===== config.mk =====
export PLATFORM = ihp-sg13g2
export DESIGN_NAME = conv3x3_mac
export DESIGN_NICKNAME = d
export VERILOG_FILES = /design/src/rtl/conv_pkg.sv /design/src/rtl/conv_coef_bank.sv /design/src/rtl/conv3x3_mac.sv
export SDC_FILE = /design/constraint.sdc
export NUM_CORES = 2
export LEC_CHECK = 0
export BUFFER_PORTS_ARGS = -buffer_cell sg13g2_buf_4
export CORE_UTILIZATION = 65
export DETAILED_ROUTE_END_ITERATION = 16
export PLACE_DENSITY = 0.89
export SYNTH_ARGS = -nofsm -noshare
export SYNTH_HDL_FRONTEND = slang
export SYNTH_HIERARCHICAL = 1
export SYNTH_SLANG_ARGS = --single-unit

===== constraint.sdc =====
create_clock -name clk -period 3.8 [get_ports clk]
set_input_delay 0.76 -clock clk [delete_from_list [all_inputs] [get_ports clk]]
set_output_delay 0.76 -clock clk [all_outputs]
set_load 0.1 [all_outputs]

===== src/rtl/conv_pkg.sv =====
// Shared definitions for the 3x3 convolution MAC: coefficient FSM states,
// tap count and accumulator width derivation.
package conv_pkg;

  localparam int NUM_TAPS = 9;

  typedef enum logic [1:0] {
    ST_IDLE = 2'd0,
    ST_LOAD = 2'd1,
    ST_RUN  = 2'd2
  } coef_state_e;

  // Nine products of (DATA_WIDTH+1)x(COEF_WIDTH) bits plus headroom for the sum.
  function automatic int acc_width(input int data_width, input int coef_width);
    return data_width + coef_width + 5;
  endfunction

endpackage


===== src/rtl/conv_coef_bank.sv =====
// Double-buffered coefficient store: a shadow bank filled one word per write,
// committed to the active bank on the ninth write.
module conv_coef_bank
  import conv_pkg::*;
#(
  parameter int COEF_WIDTH = 8
) (
  input  logic                                 clk,
  input  logic                                 rst,
  input  logic                                 coef_load,
  input  logic                                 coef_we,
  input  logic [COEF_WIDTH-1:0]                coef_in,
  output logic                                 coef_ready,
  output logic [NUM_TAPS-1:0][COEF_WIDTH-1:0]  active
);

  coef_state_e                          state;
  logic [3:0]                           cnt;
  logic [NUM_TAPS-1:0][COEF_WIDTH-1:0]  shadow;
  logic [NUM_TAPS-1:0][COEF_WIDTH-1:0]  shadow_next;

  // NOTE: assign a default first so every path drives the signal and no latch is inferred.
  always_comb begin
    shadow_next      = shadow;
    shadow_next[cnt] = coef_in;
  end

  // NOTE: sequential state uses non-blocking assignments so all registers update together.
  always_ff @(posedge clk) begin
    if (rst) begin
      state      <= ST_IDLE;
      cnt        <= '0;
      coef_ready <= 1'b0;
      // NOTE: both banks are small register arrays and must read as zero after reset.
      shadow     <= '0;
      active     <= '0;
    end else if (coef_load) begin
      state <= ST_LOAD;
      cnt   <= '0;
    end else if (state == ST_LOAD && coef_we) begin
      shadow <= shadow_next;
      if (cnt == 4'(NUM_TAPS - 1)) begin
        // Commit includes the word written on this same edge.
        active     <= shadow_next;
        state      <= ST_RUN;
        coef_ready <= 1'b1;
        cnt        <= '0;
      end else begin
        cnt <= cnt + 4'd1;
      end
    end
  end

endmodule


===== src/rtl/conv3x3_mac.sv =====
// 3x3 convolution multiply-accumulate, 3-stage pipeline, one window per cycle.
// Define CONV_RELU_EN to zero acc_out for negative sums.
module conv3x3_mac
  import conv_pkg::*;
#(
  parameter int  DATA_WIDTH  = 8,
  parameter int  KERNEL_SIZE = 3,
  parameter int  COEF_WIDTH  = 8,
  parameter int  SHIFT       = 0,
  localparam int ACC_WIDTH   = acc_width(DATA_WIDTH, COEF_WIDTH)
) (
  input  logic                         clk,
  input  logic                         rst,
  input  logic [DATA_WIDTH*9-1:0]      window_flat,
  input  logic                         valid_in,
  input  logic                         coef_load,
  input  logic                         coef_we,
  input  logic [COEF_WIDTH-1:0]        coef_in,
  output logic                         coef_ready,
  output logic signed [ACC_WIDTH-1:0]  acc_out,
  output logic [DATA_WIDTH-1:0]        pixel_out,
  output logic                         valid_out
);

  localparam logic signed [ACC_WIDTH-1:0] PIX_MAX =
    {{(ACC_WIDTH - DATA_WIDTH){1'b0}}, {DATA_WIDTH{1'b1}}};

  logic [NUM_TAPS-1:0][COEF_WIDTH-1:0] coef_active;
  logic                                accept;
  logic signed [ACC_WIDTH-1:0]         prod_d [NUM_TAPS];
  logic signed [ACC_WIDTH-1:0]         prod_q [NUM_TAPS];
  logic signed [ACC_WIDTH-1:0]         row_d  [KERNEL_SIZE];
  logic signed [ACC_WIDTH-1:0]         row_q  [KERNEL_SIZE];
  logic signed [ACC_WIDTH-1:0]         total_d;
  logic signed [ACC_WIDTH-1:0]         shifted;
  logic signed [ACC_WIDTH-1:0]         acc_d;
  logic [DATA_WIDTH-1:0]               pix_d;
  logic                                v1, v2;

  conv_coef_bank #(.COEF_WIDTH(COEF_WIDTH)) u_coef_bank (
    .clk        (clk),
    .rst        (rst),
    .coef_load  (coef_load),
    .coef_we    (coef_we),
    .coef_in    (coef_in),
    .coef_ready (coef_ready),
    .active     (coef_active)
  );

  assign accept = valid_in & coef_ready;

  // Pixels are unsigned, so zero-extend them; coefficients sign-extend.
  always_comb begin
    for (int k = 0; k < NUM_TAPS; k++) begin
      prod_d[k] = $signed({{(ACC_WIDTH - DATA_WIDTH){1'b0}}, window_flat[DATA_WIDTH*k +: DATA_WIDTH]})
                * $signed({{(ACC_WIDTH - COEF_WIDTH){coef_active[k][COEF_WIDTH-1]}}, coef_active[k]});
    end
  end

  always_comb begin
    for (int r = 0; r < KERNEL_SIZE; r++) begin
      row_d[r] = '0;
      for (int c = 0; c < KERNEL_SIZE; c++) begin
        row_d[r] = row_d[r] + prod_q[r*KERNEL_SIZE + c];
      end
    end
  end

  always_comb begin
    total_d = '0;
    for (int r = 0; r < KERNEL_SIZE; r++) begin
      total_d = total_d + row_q[r];
    end
    shifted = total_d >>> SHIFT;
    if (shifted[ACC_WIDTH-1])    pix_d = '0;
    else if (shifted > PIX_MAX)  pix_d = '1;
    else                         pix_d = shifted[DATA_WIDTH-1:0];
`ifdef CONV_RELU_EN
    acc_d = total_d[ACC_WIDTH-1] ? '0 : total_d;
`else
    acc_d = total_d;
`endif
  end

  // NOTE: product and row-sum registers carry no reset; the valid chain alone qualifies them.
  always_ff @(posedge clk) begin
    if (accept) prod_q <= prod_d;
    if (v1)     row_q  <= row_d;
  end

  always_ff @(posedge clk) begin
    if (rst) begin
      v1        <= 1'b0;
      v2        <= 1'b0;
      valid_out <= 1'b0;
      acc_out   <= '0;
      pixel_out <= '0;
    end else begin
      v1        <= accept;
      v2        <= v1;
      valid_out <= v2;
      if (v2) begin
        acc_out   <= acc_d;
        pixel_out <= pix_d;
      end
    end
  end

endmodule


=== After elaboration in Yosys (flattened, before gate mapping) ===
Index checks and enable logic that the tools add are counted.

* Input port bits: 85
* Logic and storage cells: 82
* Output and inout bits: 31
* Bits in registers: 435

* $add $sub $neg: 9
* Reductions and logical operators: 9
* Multiply operators: 9
* Mux-type cells: 9
* Magnitude comparators: 3
* Equality and inequality tests: 2
* Bitwise operators: 2

{| class="wikitable"
|+ Operators with widths
! kind !! count
|-
| $add A21 B21 Y21 || 8
|-
| $mul A9 B8 Y17 || 9
|-
| $bwmux W72 || 1
|-
| $demux W8 S4 || 1
|-
| $mux W8 || 3
|-
| $gt A21 B9 Y1 const B || 1
|-
| $reduce_and A2 Y1 || 3
|-
| $lt A4 B5 Y1 const B || 1
|-
| $add A4 B1 Y4 const B || 1
|-
| $eq A4 B4 Y1 const B || 1
|-
| $ge A4 B1 Y1 const B || 1
|-
| $mux W4 || 1
|-
| $reduce_bool A2 Y1 || 2
|-
| $mux W1 || 3
|-
| $reduce_and A3 Y1 || 1
|-
| $eq A2 B1 Y1 const B || 1
|-
| $logic_and A1 B1 Y1 || 2
|-
| $reduce_or A2 Y1 || 1
|-
| $and A1 B1 Y1 || 1
|-
| $not A1 Y1 || 1
|}

=== Logic depth before layout (Yosys ltp) ===
* Depth in word-level cells: 5
* Gate-level depth with buffers: 28
* Mapped depth without buffers: 20

=== By module ===
Netlist, hierarchy kept.

{| class="wikitable"
|+ By module, submodules not included
! module !! seq. area each (µm²) !! area an instance (µm²) !! cells an instance !! instances
|-
| conv3x3_mac || 11414.4 || 70443.8 || 6310 || 1
|-
| conv_coef_bank || 7005.4 || 12562.9 || 763 || 1
|}

=== Worst setup path before layout ===
OpenSTA, ideal clock, no wires.

* Path kind: in2reg
* Start point: input window_flat[52]
* End point: register prod_q[56] (netlist bit)
* Library setup time: 0.128 ns
* Arrival time: 3.243 ns
* Data required time: 3.672 ns
* Path buffers: 5
* Stages on the path: 25
* Setup slack: 0.428 ns
* Cell sequence: buf_2 -> buf_4 -> nand4_1 -> o21ai_1 -> xor2_1 -> xnor2_1 -> xor2_1 -> xnor2_1 -> or3_1 -> buf_1 -> nand2_1 -> a221oi_1 -> buf_1 -> o21ai_1 -> nand3_1 -> a21o_1 -> buf_2 -> nor3_1 -> nor2_1 -> o21ai_1 -> o21ai_1 -> o21ai_1 -> nand3_1 -> xor2_1 -> o21ai_1

* Cells in the longest elaborated chain, start to end: 1

{| class="wikitable"
|+ RTL lines
! element !! line !! RTL
|-
| from (decl) || conv3x3_mac.sv:14 || <nowiki>input logic [DATA_WIDTH*9-1:0] window_flat,</nowiki>
|-
| $mul A9 B8 Y17 || conv3x3_mac.sv:56 || <nowiki>* $signed({{(ACC_WIDTH - COEF_WIDTH){coef_active[k][COEF_WIDTH-1]}}, coef_active[k]});</nowiki>
|-
| to (signal assigned) || conv3x3_mac.sv:87 || <nowiki>if (accept) prod_q <= prod_d;</nowiki>
|-
| to (decl) || conv3x3_mac.sv:31 || <nowiki>logic signed [ACC_WIDTH-1:0] prod_q [NUM_TAPS];</nowiki>
|}

No other way between the ends.
A chain may end at the register's enable or synchronous reset.

=== Worst setup path after layout ===
* Start point: register prod_q[22] (netlist bit)
* End point: register row_q[17] (netlist bit)

* Cells in the longest elaborated chain, start to end: 2

{| class="wikitable"
|+ RTL lines
! element !! line !! RTL
|-
| $add A21 B21 Y21 (2 in series) || conv3x3_mac.sv:64 || <nowiki>row_d[r] = row_d[r] + prod_q[r*KERNEL_SIZE + c];</nowiki>
|-
| to (signal assigned) || conv3x3_mac.sv:88 || <nowiki>if (v1) row_q <= row_d;</nowiki>
|-
| to (decl) || conv3x3_mac.sv:33 || <nowiki>logic signed [ACC_WIDTH-1:0] row_q [KERNEL_SIZE];</nowiki>
|}

No other way between the ends.

==> flow_metrics.py <==
metrics = {
    "place": {
        "dpl.hpwl_mm": 134,
        "place_congestion": 0.504,
        "dpl_worst_slack_ns": -0.0522,
        "portBuffers": 115,
    },
    "clock_network": {
        "cts_max_path_buffers": 3,
        "postCtsHoldBufs": 0,
        "cts_tree": "done",
        "cts_root_buffer": "buf_16",
        "cts.clk_slew.worst_paths_ns": 0.02,
        "numClockSinks": 376,
        "htree_levels": 3,
        "insertion_delay_ns": 0.28,
        "numCtsBuffers": 56,
    },
    "drt": {
        "drc": 0,
        "vias_per_cell": 6.36,
        "ant_nets": 0,
        "metal3_length_mm": 68.2,
        "first_iter_violations": 3543,
        "wirelength_mm": 167,
        "first_pass_iters": 5,
        "via_count": 46127,
        "wl_per_cell_um": 23.0,
        "drt-metal2-wl_mm": 85.4,
        "wl_metal4_mm": 13.4,
    },
    "job": {
        "maxCapViolations": 0,
    },
    "worst_setup_path": {
        "cpLargestDelayFamily": "compound AO/OA/AOI/OAI gates",
        "crit_buf_inv": 3,
        "startpoint_type": "register",
        "rrSetupSlack_ns": 0.16,
        "slowest_delay_ns": 0.23,
        "cp_max_fo": 5,
        "endpoint_kind": "register",
        "worst-setup-path-type": "reg2reg",
        "slowest_stage": "xor2_1",
        "crit_required_ns": 3.95,
        "cp_common_cell": "o21ai_1",
        "crit_arrival_ns": 3.79,
        "cp_cell_sequence": "xnor2_1, xor2_1, o21ai_1, a21o_1, o21ai_1, a221oi_1, nor2b_2, o21ai_1, buf_1, a22oi_1, a221oi_1, a21oi_1, a221oi_1, buf_2, nand3_1, a221oi_1, buf_2, a21o_2, a21oi_2, o21ai_1, a21o_1, nand3_1, o21ai_1",
    },
    "floorplanning": {
        "num_rows": 94,
        "io_pins": 116,
        "nWellTaps": 0,
        "dieArea_um2": 154000,
        "core_area_um2": 127000,
        "start_util_pct": 65.5,
        "die_h_um": 392,
        "fp.dieW_um": 392,
    },
    "sta": {
        "clock_skew_ns": 0.00702,
        "period_needed_ns": 3.64,
        "max-slew-margin-rel_pct": 82.4,
        "fin_ws_ns": 0.163,
        "timing.final.crit_share_pct": 95.7,
        "drv_fanout": 0,
        "hold_violations": 0,
        "hold_slack_ns": 0.292,
        "worst_slew_pin_slew_ns": 0.442,
        "report.final.slew_viol_count": 0,
        "setup_viol": 0,
        "clock.fmax_mhz": 275,
    },
    "cells_and_area": {
        "fill_cells": 6407,
        "fin_util_pct": 68.2,
        "nets": 7341,
        "antenna_cells": 0,
        "final-seq-area_um2": 18400,
        "multiInputGateArea_um2": 56400,
        "areaGrowthSynthToFinish_pct": 4.06,
        "drive_above_1_share_pct": 3.23,
    },
    "power": {
        "ir_worst_vdd_mv": 9.00,
        "power_density_nw_per_um2": 108,
        "leakage_nw": 2950,
        "design_power_total_mw": 9.32,
    },
    "grt": {
        "metal4_usage_pct": 0.635,
        "grt_max_degree": 9,
        "gr-usage-metal2_pct": 35.7,
        "metal3_usage_pct": 20.0,
        "grtUsageTotal_pct": 13.7,
        "grt_pass1_wl_mm": 267,
        "busiest_layer": "Metal2",
        "grt_pass1_vias": 42426,
        "grt-ovfl-total": 0,
        "antenna_found_initial": 0,
    },
    "synthesis": {
        "synth-seq-cells": 376,
        "yosys_most_used_dff": "dfrbpq_1",
        "yosys_warnings": 4,
        "synth_seq_area_share_pct": 22.2,
        "synth_cell_type_count": 39,
        "synthCells": 7073,
        "syn_area_um2": 83000,
        "syn_avg_cell_area_um2": 11.7,
    },
    "hold_path": {
        "hp-class": "reg2reg",
    },
    "status": {
        "status": "complete, no violations",
    },
}
==> worst min-delay path, cell delays in order (launching register included) <==
cell and delay (ns):
dfrbpq_1 0.18, nand2_1 0.04, o21ai_1 0.04
==> through the flow <==
stage	TNS (ns)	cell area (um^2)	cells
2_1_floorplan	0	85700	7447
3_3_place_gp	0	83500	7165
3_5_place_dp	-0.115	83500	7165
4_1_cts	0	86100	7225
5_1_grt	-0.413	86400	7255
6_report	0	86400	7255
==> metal layers <==
layer | up-vias | share of wire (%)
Metal4 | 16 | 8.0
Metal5 | - | 0.034
Metal2 | 20456 | 51
Metal3 | 2284 | 41
Metal1 | 23371 | -
==> final cells by class <==
cell class	count	area share (%)
timing repair buffer	592	6.01
sequential	376	21.3
tie	376	3.16
inverter	195	1.23
multi-input combinational	5659	65.3
clock buffer	57	2.99
==> sequential cells by signal, indices dropped and copies added, names as in the netlist <==
| register | count |
|---|---|
| prod_q | 144 |
| u_coef_bank/active | 72 |
| u_coef_bank/shadow | 64 |
| row_q | 57 |
| acc_out | 21 |
| pixel_out | 8 |
| u_coef_bank/cnt | 4 |
| u_coef_bank/state | 2 |
| u_coef_bank/coef_ready | 1 |
| v1 | 1 |
| v2 | 1 |
| valid_out | 1 |
==> report_power, final <==
part / switching [mW] / internal [mW] / total [mW]
logic: 0.341 / 0.178 / 0.520
clock network: 1.18 / 2.18 / 3.36
registers: 0.0349 / 5.41 / 5.44
==> path summary, 6_finish.rpt <==
path | cells after the start | endpoint | startpoint
hold / removal | 2 | prod_q[171] | prod_q[171]
hold reg to reg | 2 | prod_q[171] | prod_q[171]
setup reg to reg | 23 | row_q[17] | prod_q[22]
setup / recovery | 23 | row_q[17] | prod_q[22]
==> kinds of logic after synthesis <==
logic type      count (synthesis)  share of synthesized area (%)
compound gates               1749                           20.7
xor+xnor                     1049                           18.3
buf+inv                      1036                           9.87
flops                         376                           22.2
mux                            49                           1.07
other cells                     2                         0.0175
simple gates                 2812                           27.8
==> Yosys cell counts (90+ instances only) <==
master / instances / area share (%)
dfrbpq_1: 376 / 22
a21oi_1: 504 / 5.5
nor2b_1: 149 / 1.6
a221oi_1: 90 / 1.6
a21o_1: 144 / 2.2
inv_1: 195 / 1.3
nor2_1: 513 / 4.5
o21ai_1: 850 / 9.3
xnor2_1: 782 / 14
nor3_1: 96 / 1.0
nand2b_1: 186 / 2.0
and2_1: 179 / 2.0
or2_1: 142 / 1.6
nand2_1: 1214 / 11
a22oi_1: 151 / 2.0
buf_2: 181 / 2.0
xor2_1: 267 / 4.7
nand3_1: 145 / 1.6
buf_1: 579 / 5.1
==> cells in the final DEF, fill, tap and decap left out, types with 15 or more instances in the layout <==
| master | count |
|---|---|
| a21o_1 | 144 |
| a21oi_1 | 503 |
| a221oi_1 | 90 |
| a22oi_1 | 151 |
| and2_1 | 179 |
| and3_1 | 19 |
| buf_1 | 454 |
| buf_16 | 57 |
| buf_2 | 22 |
| buf_4 | 115 |
| dfrbpq_1 | 376 |
| inv_1 | 195 |
| mux2_1 | 49 |
| nand2_1 | 1214 |
| nand2b_1 | 186 |
| nand3_1 | 145 |
| nand3b_1 | 31 |
| nand4_1 | 52 |
| nor2_1 | 513 |
| nor2b_1 | 148 |
| nor3_1 | 96 |
| nor4_1 | 24 |
| o21ai_1 | 850 |
| or2_1 | 142 |
| or3_1 | 15 |
| tiehi | 376 |
| xnor2_1 | 782 |
| xor2_1 | 267 |
==> repair_timing <==
| item | CTS | global route |
|---|---|---|
| gates resized for setup | 0 | 2 |
| setup buffers | 3 | 30 |
| setup endpoints to repair | 2 | 23 |
| pin swaps | 1 | 13 |
Power figures use the tool's default switching activity.
